File: src/rtl/range_match_pkg.sv
// Shared types and helpers for the pipelined range-match tree.
// RANGE_MATCH_TAG_EN adds a side-band tag field to the stage record.
package range_match_pkg;
   localparam int unsigned rm_data_width = 8;
   localparam int unsigned rm_levels     = 3;
`ifdef RANGE_MATCH_TAG_EN
   localparam int unsigned rm_tag_width  = 8;
`endif
   localparam int unsigned m             = (1 << rm_levels) - 1;

   typedef logic [rm_data_width-1:0] key_t;
   typedef logic [rm_levels-1:0]     prefix_t;
`ifdef RANGE_MATCH_TAG_EN
   typedef logic [rm_tag_width-1:0]  tag_t;
`endif

   typedef struct packed {
      logic    valid;
      key_t    key;
      prefix_t prefix;
`ifdef RANGE_MATCH_TAG_EN
      tag_t    tag;
`endif
   } stage_rec_t;

   // Boundary probed at depth k: midpoint of the subtree selected by prefix p.
   function automatic int unsigned node_idx(input int unsigned k, input int unsigned p,
                                            input int unsigned lv);
      return (((p << 1) | 1) << (lv - 1 - k)) - 1;
   endfunction
endpackage

File: src/rtl/range_match_stage.sv
// One registered compare level of the range-match tree; appends one prefix bit per key.
module range_match_stage
   import range_match_pkg::*;
#(
   parameter int unsigned k = 0
) (
   input  logic       clk,
   input  logic       reset_n,
   input  logic       stall,
   input  key_t       bnd [m],
   input  stage_rec_t rec_in,
   output stage_rec_t rec_out
);
   prefix_t    idx;
   logic       ge;
   stage_rec_t rec_d;

   // Prefix bits above k are still zero here, so the full prefix value is the subtree id.
   always_comb begin
      idx          = prefix_t'(node_idx(k, 32'(rec_in.prefix), rm_levels));
      ge           = rec_in.key >= bnd[idx];
      rec_d        = rec_in;
      rec_d.prefix = prefix_t'({rec_in.prefix, ge});
   end

   always_ff @(posedge clk or negedge reset_n) begin
      if (!reset_n) begin
         rec_out <= '0;
      end else if (!stall) begin
         rec_out <= rec_d;
      end
   end
endmodule

File: src/rtl/range_match_pipe.sv
// Pipelined range-match tree: one registered compare per level, in-band boundary rewrite.
// Define RANGE_MATCH_TAG_EN to carry a side-band tag alongside each key.
module range_match_pipe
   import range_match_pkg::*;
#(
   parameter int unsigned data_width = rm_data_width,
   parameter int unsigned levels     = rm_levels
`ifdef RANGE_MATCH_TAG_EN
   ,
   parameter int unsigned tag_width  = rm_tag_width
`endif
) (
   input  logic                  clk,
   input  logic                  reset_n,
   input  logic                  in_valid,
   output logic                  in_ready,
   input  logic [data_width-1:0] in_key,
`ifdef RANGE_MATCH_TAG_EN
   input  logic [tag_width-1:0]  in_tag,
`endif
   output logic                  out_valid,
   input  logic                  out_ready,
   output logic [levels-1:0]     range_id,
`ifdef RANGE_MATCH_TAG_EN
   output logic [tag_width-1:0]  out_tag,
`endif
   input  logic                  cfg_we,
   input  logic [levels-1:0]     cfg_addr,
   input  logic [data_width-1:0] cfg_data,
   output logic                  cfg_ready
);
   key_t       bnd [m];
   stage_rec_t head;
   stage_rec_t chain [levels];
   logic       stall;
   logic       busy;

   assign stall     = out_valid & ~out_ready;
   assign in_ready  = ~stall & ~cfg_we;
   assign cfg_ready = ~busy;
   assign out_valid = chain[levels-1].valid;
   assign range_id  = chain[levels-1].prefix;
`ifdef RANGE_MATCH_TAG_EN
   assign out_tag   = chain[levels-1].tag;
`endif

   // Any key in flight, including the presented result, holds off table writes.
   always_comb begin
      busy = 1'b0;
      for (int i = 0; i < int'(levels); i++) begin
         busy = busy | chain[i].valid;
      end
   end

   always_comb begin
      head       = '0;
      head.valid = in_valid & in_ready;
      head.key   = key_t'(in_key);
`ifdef RANGE_MATCH_TAG_EN
      head.tag   = in_tag;
`endif
   end

   // Boundary table; address m is acknowledged but dropped.
   always_ff @(posedge clk or negedge reset_n) begin
      if (!reset_n) begin
         for (int i = 0; i < int'(m); i++) begin
            bnd[i] <= '1;
         end
      end else if (cfg_we && cfg_ready && (32'(cfg_addr) < m)) begin
         bnd[cfg_addr] <= key_t'(cfg_data);
      end
   end

   for (genvar g = 0; g < int'(levels); g++) begin : g_stage
      if (g == 0) begin : g_first
         range_match_stage #(.k(0)) u_stage (
            .clk     (clk),
            .reset_n (reset_n),
            .stall   (stall),
            .bnd     (bnd),
            .rec_in  (head),
            .rec_out (chain[0])
         );
      end else begin : g_rest
         range_match_stage #(.k(g)) u_stage (
            .clk     (clk),
            .reset_n (reset_n),
            .stall   (stall),
            .bnd     (bnd),
            .rec_in  (chain[g-1]),
            .rec_out (chain[g])
         );
      end
   end
endmodule

File: config.mk
export PLATFORM = asap7
export DESIGN_NAME = range_match_pipe
export DESIGN_NICKNAME = d
export VERILOG_FILES = /design/src/rtl/range_match_pkg.sv /design/src/rtl/range_match_stage.sv /design/src/rtl/range_match_pipe.sv
export SDC_FILE = /design/constraint.sdc
export NUM_CORES = 1
export LEC_CHECK = 0
export BUFFER_PORTS_ARGS = -buffer_cell BUFx2_ASAP7_75t_R
export CORE_ASPECT_RATIO = 0.7
export CORE_MARGIN = 1
export CORE_UTILIZATION = 45
export CORNER = BC
export CTS_BUF_LIST = BUFx4_ASAP7_75t_R
export DETAILED_ROUTE_END_ITERATION = 10
export GPL_TIMING_DRIVEN = 0
export PLACE_DENSITY = 0.72
export SETUP_SLACK_MARGIN = 2.0
export SLEW_MARGIN = 20
export SYNTH_ARGS = -nofsm -noshare
export SYNTH_HDL_FRONTEND = slang
export SYNTH_SLANG_ARGS = --single-unit
File: constraint.sdc
# times in ps, capacitances in fF
create_clock -name clk -period 210 [get_ports clk]
set_clock_uncertainty 5 [all_clocks]
set_input_delay 10.5 -clock clk [delete_from_list [all_inputs] [get_ports clk]]
set_output_delay 10.5 -clock clk [all_outputs]
set_load 5 [all_outputs]
Word-level counts from Yosys, hierarchy flattened

Index checks and enable logic that the tools add are counted.

Register bits after elaboration: 81
Word-level logic and storage cells: 49
Output and inout port bits: 6

Mux-type cells: 9
Add/sub/neg operators: 2
Order comparisons: 8
Reductions and logical operators: 3
Bitwise gates (word level): 12

Operators with widths:

| cell                | number |
|---|---|
| $bwmux 56           | 1 |
| $bmux 8 s3          | 2 |
| $mux 8              | 5 |
| $demux 8 s3         | 1 |
| $ge 8x8->1          | 3 |
| $ge 4x4->1 const B  | 3 |
| $not 3->4           | 3 |
| $sub 3x1->3 const B | 2 |
| $lt 4x1->1 const B  | 1 |
| $not 1->1           | 4 |
| $and 1x1->1         | 3 |
| $logic_and 1x1->1   | 3 |
| $lt 3x3->1 const B  | 1 |
| $or 1x1->1          | 2 |

Logic depth before layout (Yosys ltp)

Gate-level depths: netlist of the first run.

Depth after elaboration: 6
Depth in mapped cells: 8

By module

From an unflattened synthesis of the first run, not the netlist that was laid out.

Cells, all modules: 552
Area total of the unflattened synthesis: 74.606 um^2

By module, submodules not included:

| module                                          | area each (um^2) | instances | seq. area each (um^2) | cells an instance |
|---|---|---|---|---|
| range_match_pipe                                | 38.375           | 1         | 21.228                | 257 |
| range_match_stage at g_stage[2].g_rest.u_stage  | 14.828           | 1         | 4.549                 | 129 |
| range_match_stage at g_stage[1].g_rest.u_stage  | 11.416           | 1         | 4.549                 | 88 |
| range_match_stage at g_stage[0].g_first.u_stage | 9.987            | 1         | 4.549                 | 78 |

Least setup slack after synthesis of the first run

No wires, ideal clock.

Path type: register to register
Start point: register g_stage[1].g_rest.u_stage.rec_out[0] (netlist bit)
End point: register g_stage[2].g_rest.u_stage.rec_out[0] (netlist bit)
Cell stages (with the launch flop): 7
Path buffers: 1
Path slack: 10.0 ps
Data arrival time: 180.5 ps
Clock period less this slack: 200.0 ps
Cell sequence: DFFASRHQNx1 -> BUFx2 -> OA211x2 -> OA21x2 -> OR5x1 -> AOI211x1 -> OR3x2

Word-level cells in the longest chain between the ends: 6

Ends and longest elaborated chain:

| element                                   | RTL line                | text |
|---|---|---|
| start: declaration                        | range_match_stage.sv:12 | `output stage_rec_t rec_out` |
| start signal: assignment                  | range_match_stage.sv:30 | `rec_out <= rec_d;` |
| $sub 3x1->3                               | range_match_pkg.sv:29   | `return (((p << 1) \| 1) << (lv - 1 - k)) - 1;` |
| $not 3->4 (implied by the code)           | range_match_stage.sv:21 | `ge = rec_in.key >= bnd[idx];` |
| $bmux 8 s3                                | range_match_stage.sv:21 |  |
| $mux 8 (implied by the code) (2 in a row) | range_match_stage.sv:21 |  |
| $ge 8x8->1                                | range_match_stage.sv:21 |  |
| end signal: assignment                    | range_match_stage.sv:30 |  |
| end: declaration                          | range_match_stage.sv:12 |  |

Every way passes these cells. The select of a mux whose other input is x is not followed.
A chain may end at the register's enable or synchronous reset.

Worst setup path after layout of the first run

Same ends and word-level chain as after synthesis.

==> impl_results.md, run 1 <==
* Wire length on M3 at ~600 µm
* Leakage at about 40 nW
* Clock slew at the register clock pins of the worst setup and hold paths at between 15 and 20 ps
* Via count of the first global-routing pass at 4067
* Core Box Area at 136 µm²
* First-pass GRT wire length at ~2100 µm
* Number of top-level design ports at 30
* Outcome: complete, no violations
* Maximum count of clock buffers along a single path at 2
* Antenna diodes at 0
* Tightest Pin Transition at between 100 and 150 ps
* Die outline height at about 12 µm
* Final Instance Area at ~77 µm²
* Die width at approximately 16 µm
* Critical path class: reg2reg
* Flops & latches, synth at slightly above 80
* Critical path data arrival time at ~240 ps
* Total number of clock tree sinks at between 80 and 90
* Setup violators final at 0
* Number of max-cap violations at 0
* Layout Area Growth over Synthesis at 23.0%
* Library cells used by synthesis at 34
* Critical path buffers and inverters at 1
* CP Capture Type: register
* Overall via count from detail_route at 4584
* Setup repair after global routing missed its margin: true
* Number of standard cells in the final layout excluding fillers at just under 700
* Hold Path Depth at 5
* Combinational family with the most area after synthesis: compound AO/OA/AOI/OAI gates
* Root buffer selected by CTS: BUFx4_ASAP7_75t_R
* Worst slack, placed at -3.12 ps
* Top sig layer: M6
* Timing-limited maximum frequency at 4.76 GHz
* DR DRC count at 0
* M2 routed wirelength after detailed routing at 549 µm
* R2r endpoint: g_stage[2].g_rest.u_stage.rec_out[0]
* Final setup slack of the worst path at 0.0488 ps
* Total grt overflow at 0
* Post-placement cell area at 70.7 µm²
* Synthesized-area fraction occupied by ao, oa, aoi and oai cells at between 20% and 30%
* Number of buffers created by CTS at 9
* End point of the worst hold path: g_stage[0].g_first.u_stage.rec_out[11]
* Initial cell density of the core at a little under half
* Number of hold violations in the final report at 0
* Post-detailed-placement half-perimeter wirelength at 973 µm
* Library cell with the largest summed area after synthesis: DFFASRHQNx1_ASAP7_75t_R
* Dominant delay contributor by cell family on the critical path: compound AO/OA/AOI/OAI gates
* Fraction of final layout cells sized beyond drive strength 1 at ~37%
* Critical Path Slowest Stage Cell: DFFASRHQNx1_ASAP7_75t_R
* Largest voltage drop on the vdd net at between 0.009 and 0.01 V
* Classification of the worst-slack hold path: in2reg
* Post-detailed-route wirelength per cell at between 1.5 and 2 µm
* Number of vias per cell after detailed routing at around 6.8
* Worst Path Max Fanout at 10
* Series of cell instances along the critical path: BUFx2, OA211x2, OA21x2, OR5x1, AOI211x1, OR3x2
* Reg2reg start: g_stage[1].g_rest.u_stage.rec_out[0]
* Count of synthesis-stage warnings from yosys at 1
* Number of pins exceeding their max-slew limit in the final report at 0
* Std cell rows at 36
* Endpoint required time on the critical path at roughly 240 ps
* Placer Congestion at ~0.58
* Detailed Routing Iterations Pass 1 at 4
* Min-Delay Startpoint: cfg_we
* Slew headroom at between 50% and 60%
* Placed Instances at 601
* Average cell area after synthesis at 0.149 µm²
* CP max stage delay at 50 ps
* Clock insertion delay at the later pin of the skew report at around 48 ps
* Worst-case reg-to-reg path depth at 6
* Simple-gate portion of the synthesized area at roughly a fifth
* Biggest area contributors in the synthesized netlist: DFFASRHQNx1_ASAP7_75t_R (49%), AO21x1_ASAP7_75t_R (8.4%), NOR2x1_ASAP7_75t_R (7.6%)
* GRT Resource Usage Total at roughly 9%
* Final net count at about 620
* Area fraction of the dominant cell type after synthesis at 49.2%
* Final period demand of the worst path at ~210 ps
* Xor/xnor share of the synthesized area at less than 1%
* Die outline area at 190 µm²
* Total Wirelength at about 1300 µm
* H-tree depth at 3
* Count of mapped cells out of synthesis at ~420
* Pin count of the biggest net entering global routing at 34
* CTS tree: done
* Buffers added on ports at 29
* Routed wire length on M4 at approximately 170 µm
* Worst hold slack across all endpoints at between 2 and 3 ps
* Power density of the placed cells at around 39000 nW/µm²
* Crit share post-route at approximately 100%
* Share of synthesized cell area in full adder, half adder and majority cells at under 10%
* Share of the yosys chip area belonging to registers at 49.2%
* Synth Cell Area at ~62 µm²
* Crit start category: register
* Iter 0 DRT Violations at slightly below 90
* Worst-case register-to-register setup slack at ~0.049 ps
* Routed Antenna Nets at 0
-- state kept, by name, summed over array words and instances, names as in the netlist --
signal / count
g_stage.g_rest.u_stage.rec_out: 15
bnd: 56
g_stage.g_first.u_stage.rec_out: 10
-- worst min-delay path: cells and delay by family --
family	cells	cell delay, ps
buffers and inverters	3	41
and+or+nand+nor	1	13
AOI/OAI and AO/OA	1	5
-- how the worst max path moves through the flow --
stage,slack [ps],endpoint,start,cells past startpoint
after global routing,-5,g_stage[2].g_rest.u_stage.rec_out[0],g_stage[1].g_rest.u_stage.rec_out[0],6
after CTS,-1,g_stage[2].g_rest.u_stage.rec_out[0],g_stage[1].g_rest.u_stage.rec_out[0],7
after floorplan,10,g_stage[2].g_rest.u_stage.rec_out[0],g_stage[1].g_rest.u_stage.rec_out[0],6
after detailed placement,-3,g_stage[2].g_rest.u_stage.rec_out[0],g_stage[1].g_rest.u_stage.rec_out[0],6
final,0.05,g_stage[2].g_rest.u_stage.rec_out[0],g_stage[1].g_rest.u_stage.rec_out[0],6
after global placement,-1,g_stage[2].g_rest.u_stage.rec_out[0],g_stage[1].g_rest.u_stage.rec_out[0],6
-- per-layer routing --
| layer | GRT usage, % | vias to the layer above |
|---|---|---|
| M4 | 2.17 | 26 |
| M6 | 0 | 0 |
| M1 | - | 1682 |
| M2 | 24.1 | 2572 |
| M3 | 16.0 | 302 |
| M5 | 1.51 | 2 |
| M7 | 0 | - |
-- stage by stage --
step / utilization (%) / power (mW) / setup TNS (ps)
final: 56.2 / 2.96 / 0
after CTS: 56.0 / 2.94 / -1.21
after floorplan: - / 2.38 / 0
after detailed placement: 51.8 / 2.57 / -3.12
after global routing: 56.2 / 3.05 / -5.48
after global placement: 51.3 / 2.55 / -1.17
-- where the power goes --
group          total, mW  switching [mW]  internal, mW
Combinational       1.43           0.633         0.797
Clock              0.319           0.203         0.116
Sequential          1.21           0.242         0.967
Total               2.96            1.08          1.88
-- what timing repair did --
action	4_1_cts	5_1_grt
setup buffers	7	2
hold buffers	50	0
setup endpoints to repair	6	5
hold endpoints to repair	99	0
pin swaps	2	3
cloned	0	0
resized for setup	3	3
-- cells in the mapped netlist (all sizes together) --
cell	count
OR5	2
AO21	60
XNOR2	1
AOI211	2
OA222	2
NOR3	2
OAI21	3
AO221	3
OA211	13
OAI22	3
AOI21	15
OA21	30
TIEHI	1
AOI22	1
AO22	1
AND3	5
AND4	2
OR3	7
OR2	9
AND2	25
NOR2	54
DFFASRHQN	81
MAJ	7
BUF	27
OA22	1
INV	23
NAND2	38
-- cells in the final DEF (no fill, tap or decap), types with 2 or more instances in the layout --
master                   instances
OAI22x1_ASAP7_75t_R              3
AND2x2_ASAP7_75t_R              24
AND3x1_ASAP7_75t_R               4
INVx3_ASAP7_75t_R                2
OA222x2_ASAP7_75t_R              2
MAJx2_ASAP7_75t_R                7
AND4x1_ASAP7_75t_R               2
NOR2x1_ASAP7_75t_R              54
NOR3x1_ASAP7_75t_R               2
BUFx6f_ASAP7_75t_R               5
TIEHIx1_ASAP7_75t_R             81
AO221x1_ASAP7_75t_R              3
BUFx2_ASAP7_75t_R               88
OAI21x1_ASAP7_75t_R              3
AOI21x1_ASAP7_75t_R             15
BUFx16f_ASAP7_75t_R              2
NAND2x2_ASAP7_75t_R              2
NAND2x1_ASAP7_75t_R             36
BUFx4_ASAP7_75t_R                9
OA211x2_ASAP7_75t_R             13
BUFx4f_ASAP7_75t_R               2
OA21x2_ASAP7_75t_R              30
INVx1_ASAP7_75t_R               23
OR2x2_ASAP7_75t_R                9
BUFx3_ASAP7_75t_R               18
OR3x1_ASAP7_75t_R                6
AOI211x1_ASAP7_75t_R             2
INVx2_ASAP7_75t_R                3
AO21x1_ASAP7_75t_R              60
DFFASRHQNx1_ASAP7_75t_R         81
OR5x1_ASAP7_75t_R                2
-- cell families after synthesis --
kind of cell / count (synthesis)
fa+ha+maj: 7
xor+xnor: 1
other cells: 1
simple gates: 144
flops: 81
compound gates: 134
buf+inv: 50
-- area by class of cell --
type	count	area, µm²
Tap cell	72	2.10
Inverter	23	1.01
Timing Repair Buffer	90	7.26
Buffer	26	2.60
Multi-Input combinational cell	286	28.1
Tie cell	81	3.54
Clock buffer	9	0.919
Clock inverter	6	0.423
Fill cell	705	59.8
Sequential cell	81	30.7
Note: power is estimated with default switching activity, not from simulation.
==> inputs of run 2 (changes only) <==
BUFFER_PORTS_ARGS = not set   (was -buffer_cell BUFx2_ASAP7_75t_R)
DONT_BUFFER_PORTS = 1   (was not set)
PLACE_DENSITY = 0.7   (was 0.72)
REMOVE_ABC_BUFFERS = 1   (was not set)
==> impl_results.md, run 2 (synthesis gave the netlist of run 1 again) <==
* Largest regs: bnd: 56 flops, g_stage.g_rest.u_stage.rec_out: 15 flops, g_stage.g_first.u_stage.rec_out: 10 flops
* Core Box Area at 136 µm² (unchanged)
* Utilization after layout at 55.7% (-0.45 points)
* Buffers added on ports at 0 (-100%)
* Most common cell after layout, fill and taps aside: BUFx2_ASAP7_75t_R
* Timing-limited maximum frequency at 4.67 GHz (-1.9%)
* Setup violators final at 1 (+1)
* Number of hold violations in the final report at 0 (unchanged)
* Critical path data arrival time at 243 ps (+3 ps)
* Fraction of final layout cells sized beyond drive strength 1 at 38.1% (+1.0 points)
* Antenna diodes at 0 (unchanged)
* Power density of the placed cells at 39300 nW/µm² (+1.8%)
* Crit start category: register
* Final total negative setup slack at -4.04 ps (-4.04 ps)
* Die outline area at 190 µm² (unchanged)
* Power share of the combinational group at 48.4% (about the same)
* Number of buffers created by CTS at 9 (unchanged)
* Overall via count from detail_route at 4684 (+2.2%)
* First-pass GRT wire length at 2060 µm (-2.0%)
* Setup repair after global routing missed its margin: true
* CTS tree: done
* Root buffer selected by CTS: BUFx4_ASAP7_75t_R
* Die width at 16.1 µm (unchanged)
* Routed Antenna Nets at 0 (unchanged)
* Worst Path Max Fanout at 8 (-2)
* H-tree depth at 3 (unchanged)
* DR DRC count at 0 (unchanged)
* Clock slew at the register clock pins of the worst setup and hold paths at 19 ps (about the same)
* Total grt overflow at 0 (unchanged)
* Post-detailed-placement half-perimeter wirelength at 760 µm (-22%)
* Switching fraction of total power at 36.2% (-0.20 points)
* Most flops, register: bnd
* Violated checks: negative setup slack
* Pin count of the biggest net entering global routing at 47 (+38%)
* Flop pwr share at 40.3% (-0.6 points)
* Initial cell density of the core at 45.7% (unchanged)
* Number of vias per cell after detailed routing at 6.98 (+2.6%)
* Largest voltage drop on the vdd net at 0.00850 V (-8.8%)
* Std cell rows at 36 (unchanged)
* Die outline height at 11.8 µm (unchanged)
* Final setup slack of the worst path at -4.04 ps (-4.09 ps)
* Number of max-cap violations at 0 (unchanged)
* Placer Congestion at 0.548 (-4.9%)
* GRT Resource Usage Total at 8.47% (-0.42 points)
* Total Wirelength at 1390 µm (+3.9%)
* Slew headroom at 42.2% (-17 points)
* Endpoint required time on the critical path at 239 ps (about the same)
* Layout Area Growth over Synthesis at 22.0%
* Outcome: finished, violations left
* Final period demand of the worst path at 214 ps (+4.09 ps)
* Share of total power in the clock network at 11.3% (+0.5 points)
* Crit share post-route at 102% (+1.9 points)
* Number of top-level design ports at 30 (unchanged)
* Classification of the worst-slack hold path: in2reg
* Critical path class: reg2reg
* Internal Dissipation at 1.90 mW (+1.3%)
* Total number of clock tree sinks at 81 (unchanged)
* Via count of the first global-routing pass at 4116 (+1.2%)
* Number of pins exceeding their max-slew limit in the final report at 0 (unchanged)
* Maximum count of clock buffers along a single path at 2 (unchanged)
* Iter 0 DRT Violations at 103 (+16%)
* Clock insertion delay at the later pin of the skew report at 48 ps (about the same)
* Number of flip-flops under the largest register name at 56 (unchanged)
* Post-detailed-route wirelength per cell at 2.08 µm (+4.3%)
* Worst hold slack across all endpoints at 1.52 ps (-1.14 ps)
* CP Capture Type: register
* Net switching power at 1.08 mW (+0.41%)
* Leakage at 37.8 nW (-3.4%)
* Most frequent cells in the layout: BUFx2_ASAP7_75t_R (93), DFFASRHQNx1_ASAP7_75t_R (81), TIEHIx1_ASAP7_75t_R (81), AO21x1_ASAP7_75t_R (60), NOR2x1_ASAP7_75t_R (53)
* Tightest Pin Transition at 185 ps (+54.8 ps)
* Final net count at 618 (-0.64%)
* Detailed Routing Iterations Pass 1 at 4 (unchanged)
==> run 2: cell types whose count changed in the layout (fill, tap and decap cells not counted), sizes merged <==
| cell | delta |
|---|---|
| BUF | -5 |
| OR3 | +2 |
==> run 2: per-stage QoR <==
| step | instances | total power, mW | setup WS, ps | instance area, µm² |
|---|---|---|---|---|
| 2_1_floorplan | 471 | 2.33 | -39.2 | 63.3 |
| 3_5_place_dp | 543 | 2.45 | -72.7 | 65.4 |
| 3_3_place_gp | 543 | 2.43 | -71.5 | 65.4 |
| 5_1_grt | 671 | 3.08 | -7.07 | 76.1 |
| 6_report | 671 | 2.99 | -4.04 | 76.1 |
| 4_1_cts | 655 | 2.93 | -7.04 | 74.4 |
==> run 2: metal layers <==
| layer | wire length [µm] | vias to the layer above | track usage [%] |
|---|---|---|---|
| M1 | - | 1679 | - |
| M2 | 552 | 2660 | 21.1 |
| M3 | 661 | 315 | 16.5 |
| M4 | 160 | 30 | 2.41 |
| M5 | 18 | 0 | 1.42 |
| M6 | 0 | 0 | 0 |
| M7 | 0 | - | 0 |
==> run 2: worst paths after layout <==
check,startpoint,end,slack (ps),cells after the start
min in group asynchronous,reset_n,bnd[37],3,4
worst max-delay path,g_stage[1].g_rest.u_stage.rec_out[0],g_stage[2].g_rest.u_stage.rec_out[0],-4,7
max in group asynchronous,reset_n,bnd[3],63,5
worst min-delay path,cfg_addr[0],bnd[24],2,3
worst max register to register,g_stage[1].g_rest.u_stage.rec_out[0],g_stage[2].g_rest.u_stage.rec_out[0],-4,7
worst min register to register,g_stage[0].g_first.u_stage.rec_out[4],g_stage[1].g_rest.u_stage.rec_out[4],40,1
==> run 2: layout make-up <==
cell class                 instances  area [µm²]
sequential                        81        30.7
tap                               72        2.10
clock buffer                      10        1.02
timing repair buffer             110        8.72
fill                             691        60.4
inverter                          23        1.05
multi-input combinational        288        28.5
clock inverter                     6       0.423
tie                               81        3.54
==> run 2: timing repair <==
action / in CTS / in global routing
cloned: 0 / 4
endpoints found under the hold margin: 160 / 29
hold buffers: 87 / 7
setup buffers: 9 / 5
setup endpoints to repair: 48 / 35
pin swaps: 0 / 5
==> run 2: power groups by stage <==
stage	sequential [mW]	combinational (mW)	clock, mW
after floorplan	1.23	1.10	0
after CTS	1.20	1.39	0.338
after detailed placement	1.27	1.18	0
final	1.20	1.45	0.336
after global placement	1.26	1.17	0
after global routing	1.22	1.50	0.357
==> run 2: critical path, stage by stage (launching register included) <==
cell and delay, ps:
DFFASRHQNx1_ASAP7_75t_R 49, BUFx6f_ASAP7_75t_R 21, BUFx12f_ASAP7_75t_R 15, OA211x2_ASAP7_75t_R 23, OA21x2_ASAP7_75t_R 17, OR5x1_ASAP7_75t_R 40
AOI211x1_ASAP7_75t_R 13, OR3x2_ASAP7_75t_R 14
==> inputs of run 3 (changes only) <==
PLACE_DENSITY = 0.72   (was 0.7)
==> impl_results.md, run 3 (synthesis gave the netlist of run 1 again) <==
* Outcome: finished, violations left
* Violated checks: negative setup slack
* Hold Path Depth at 3 (unchanged)
* Setup violators final at 1 (unchanged)
* Initial cell density of the core at 45.7% (unchanged)
* Net switching power at 1.05 mW (-2.8%)
* Std cell rows at 36 (unchanged)
* CP max stage delay at 49 ps (about the same)
* Critical Path Slowest Stage Cell: DFFASRHQNx1_ASAP7_75t_R
* Dominant delay contributor by cell family on the critical path: compound AO/OA/AOI/OAI gates
* Number of flip-flops under the largest register name at 56 (unchanged)
* Final period demand of the worst path at 212 ps (-1.74 ps)
* Post-placement cell area at 65.4 µm² (unchanged)
* Placed Instances at 543 (unchanged)
* Largest voltage drop on the vdd net at 0.00857 V (+0.78%)
* Power density of the placed cells at 39000 nW/µm² (-0.63%)
* Worst-case reg-to-reg path depth at 7 (unchanged)
* Clock insertion delay at the later pin of the skew report at 47 ps (about the same)
* Die outline height at 11.8 µm (unchanged)
* Placer Congestion at 0.547 (-0.13%)
* Share of total power in the clock network at 11.2% (about the same)
* Critical path buffers and inverters at 2 (unchanged)
* Slew headroom at 36.0% (-6.3 points)
* DR DRC count at 0 (unchanged)
* Stages on worst setup path at 7 (unchanged)
* Die width at 16.1 µm (unchanged)
* Switching fraction of total power at 35.8% (-0.39 points)
* Flop pwr share at 41.0% (+0.7 points)
* Overall via count from detail_route at 4531 (-3.3%)
* Largest regs: bnd: 56 flops, g_stage.g_rest.u_stage.rec_out: 15 flops, g_stage.g_first.u_stage.rec_out: 10 flops
* Most common cell after layout, fill and taps aside: BUFx2_ASAP7_75t_R
* Worst Path Max Fanout at 15 (+7)
* Post-detailed-route wirelength per cell at 2.02 µm (-2.5%)
* Layout Area Growth over Synthesis at 20.6%
* Total grt overflow at 0 (unchanged)
* Number of max-cap violations at 0 (unchanged)
* Total number of clock tree sinks at 81 (unchanged)
* Timing-limited maximum frequency at 4.71 GHz (+0.82%)
* CP Capture Type: register
* Setup repair after global routing missed its margin: true
* Top sig layer: M5
* H-tree depth at 3 (unchanged)
* Die outline area at 190 µm² (unchanged)
* Number of fill cells at 705 (+2.0%)
* Critical path class: reg2reg
* Iter 0 DRT Violations at 89 (-14%)
* Maximum count of clock buffers along a single path at 2 (unchanged)
* Number of buffers created by CTS at 9 (unchanged)
* Total Wirelength at 1340 µm (-3.7%)
* Wire length on M3 at 636 µm (-3.8%)
* Core Box Area at 136 µm² (unchanged)
* Most flops, register: bnd
* Root buffer selected by CTS: BUFx4_ASAP7_75t_R
* Final setup slack of the worst path at -2.30 ps (+1.74 ps)
* CTS tree: done
* Worst slack, placed at -72.2 ps (+0.419 ps)
* Buffers added on ports at 0 (unchanged)
* Number of hold violations in the final report at 0 (unchanged)
* Final net count at 611 (-1.1%)
* Endpoint required time on the critical path at 241 ps (about the same)
* Critical path data arrival time at 243 ps (about the same)
* Internal Dissipation at 1.88 mW (-1.2%)
* Crit share post-route at 101% (-0.83 points)
* Seq. cell area at 30.7 µm² (unchanged)
* Crit start category: register
* Pin count of the biggest net entering global routing at 51 (+8.5%)
* Number of vias per cell after detailed routing at 6.83 (-2.1%)
* Power share of the combinational group at 47.8% (-0.6 points)
* Final Instance Area at 75.2 µm² (-1.2%)
* Tightest Pin Transition at 205 ps (+20.0 ps)
* Final total negative setup slack at -2.30 ps (+1.74 ps)
* M2 routed wirelength after detailed routing at 516 µm (-6.5%)
* Routed Antenna Nets at 0 (unchanged)
* Post-detailed-placement half-perimeter wirelength at 769 µm (+1.2%)
* Multi-input gate area in the final layout at 28.5 µm² (unchanged)
* GRT Resource Usage Total at 8.41% (-0.065 points)
* Number of top-level design ports at 30 (unchanged)
* Routed wire length on M4 at 177 µm (+11%)
* Antenna diodes at 0 (unchanged)
* Via count of the first global-routing pass at 4101 (-0.36%)
* First-pass GRT wire length at 2050 µm (-0.58%)
* Final Power at 2.93 mW (-1.8%)
* Classification of the worst-slack hold path: in2reg
* Most frequent cells in the layout: BUFx2_ASAP7_75t_R (90), DFFASRHQNx1_ASAP7_75t_R (81), TIEHIx1_ASAP7_75t_R (81), AO21x1_ASAP7_75t_R (60), NOR2x1_ASAP7_75t_R (53)
* Clock slew at the register clock pins of the worst setup and hold paths at 18 ps (about the same)
* Number of pins exceeding their max-slew limit in the final report at 0 (unchanged)
* Leakage at 36.8 nW (-2.5%)
* Number of standard cells in the final layout excluding fillers at 663 (-1.2%)
* Detailed Routing Iterations Pass 1 at 3 (-1)
* Fraction of final layout cells sized beyond drive strength 1 at 37.2% (-0.84 points)
* Series of cell instances along the critical path: BUFx3, BUFx6f, OA211x2, OA21x2, OR5x1, AOI211x1, OR3x2
-- run 3: worst reg2reg max path, stage by stage, from the launching register on --
cell                     delay (ps)
DFFASRHQNx1_ASAP7_75t_R          49
BUFx3_ASAP7_75t_R                19
BUFx6f_ASAP7_75t_R               16
OA211x2_ASAP7_75t_R              28
OA21x2_ASAP7_75t_R               17
OR5x1_ASAP7_75t_R                40
AOI211x1_ASAP7_75t_R             13
OR3x2_ASAP7_75t_R                14
-- run 3: power groups by stage --
stage	logic, mW	registers, mW	clock network [mW]
2_1_floorplan	1.10	1.23	0
4_1_cts	1.39	1.20	0.331
3_3_place_gp	1.17	1.26	0
3_5_place_dp	1.18	1.27	0
5_1_grt	1.46	1.22	0.347
6_report	1.40	1.20	0.328
-- run 3: worst paths after layout --
kind / startpoint / endpoint / slack (ps)
min in group asynchronous: reset_n / bnd[5] / 5
worst min-delay path: cfg_addr[2] / bnd[0] / 0.3
max in group asynchronous: reset_n / bnd[48] / 56
worst max register to register: g_stage[1].g_rest.u_stage.rec_out[0] / g_stage[2].g_rest.u_stage.rec_out[0] / -2
worst max-delay path: g_stage[1].g_rest.u_stage.rec_out[0] / g_stage[2].g_rest.u_stage.rec_out[0] / -2
worst min register to register: g_stage[0].g_first.u_stage.rec_out[5] / g_stage[1].g_rest.u_stage.rec_out[5] / 39
-- run 3: through the flow --
| stage | hold WS [ps] | util, % |
|---|---|---|
| after floorplan | -20.3 | - |
| after global placement | -5.32 | 47.9 |
| after detailed placement | -5.00 | 47.9 |
| after CTS | 0.331 | 54.4 |
| after global routing | 0.430 | 55.1 |
| final | 0.303 | 55.1 |
-- run 3: area by class of cell --
class                           instances  share of cell area (%)
Tie cell                               81                    4.71
Sequential cell                        81                    40.8
Clock inverter                          4                   0.368
Multi-Input combinational cell        288                    37.9
Clock buffer                           11                    1.49
Timing Repair Buffer                  103                    10.5
Tap cell                               72                    2.79
Inverter                               23                    1.40
-- run 3: repair_timing --
item / CTS / global route
gates cloned: 0 / 2
setup buffers: 12 / 0
endpoints found under the hold margin: 160 / 27
pin swaps: 2 / 2
hold buffers: 83 / 8
setup endpoints to repair: 48 / 30
-- run 3: per-layer routing --
| layer | GRT usage [%] | up-vias |
|---|---|---|
| M1 | - | 1664 |
| M2 | 20.6 | 2516 |
| M3 | 16.9 | 333 |
| M4 | 2.68 | 18 |
| M5 | 0.799 | 0 |
| M6 | 0 | 0 |
| M7 | 0 | - |
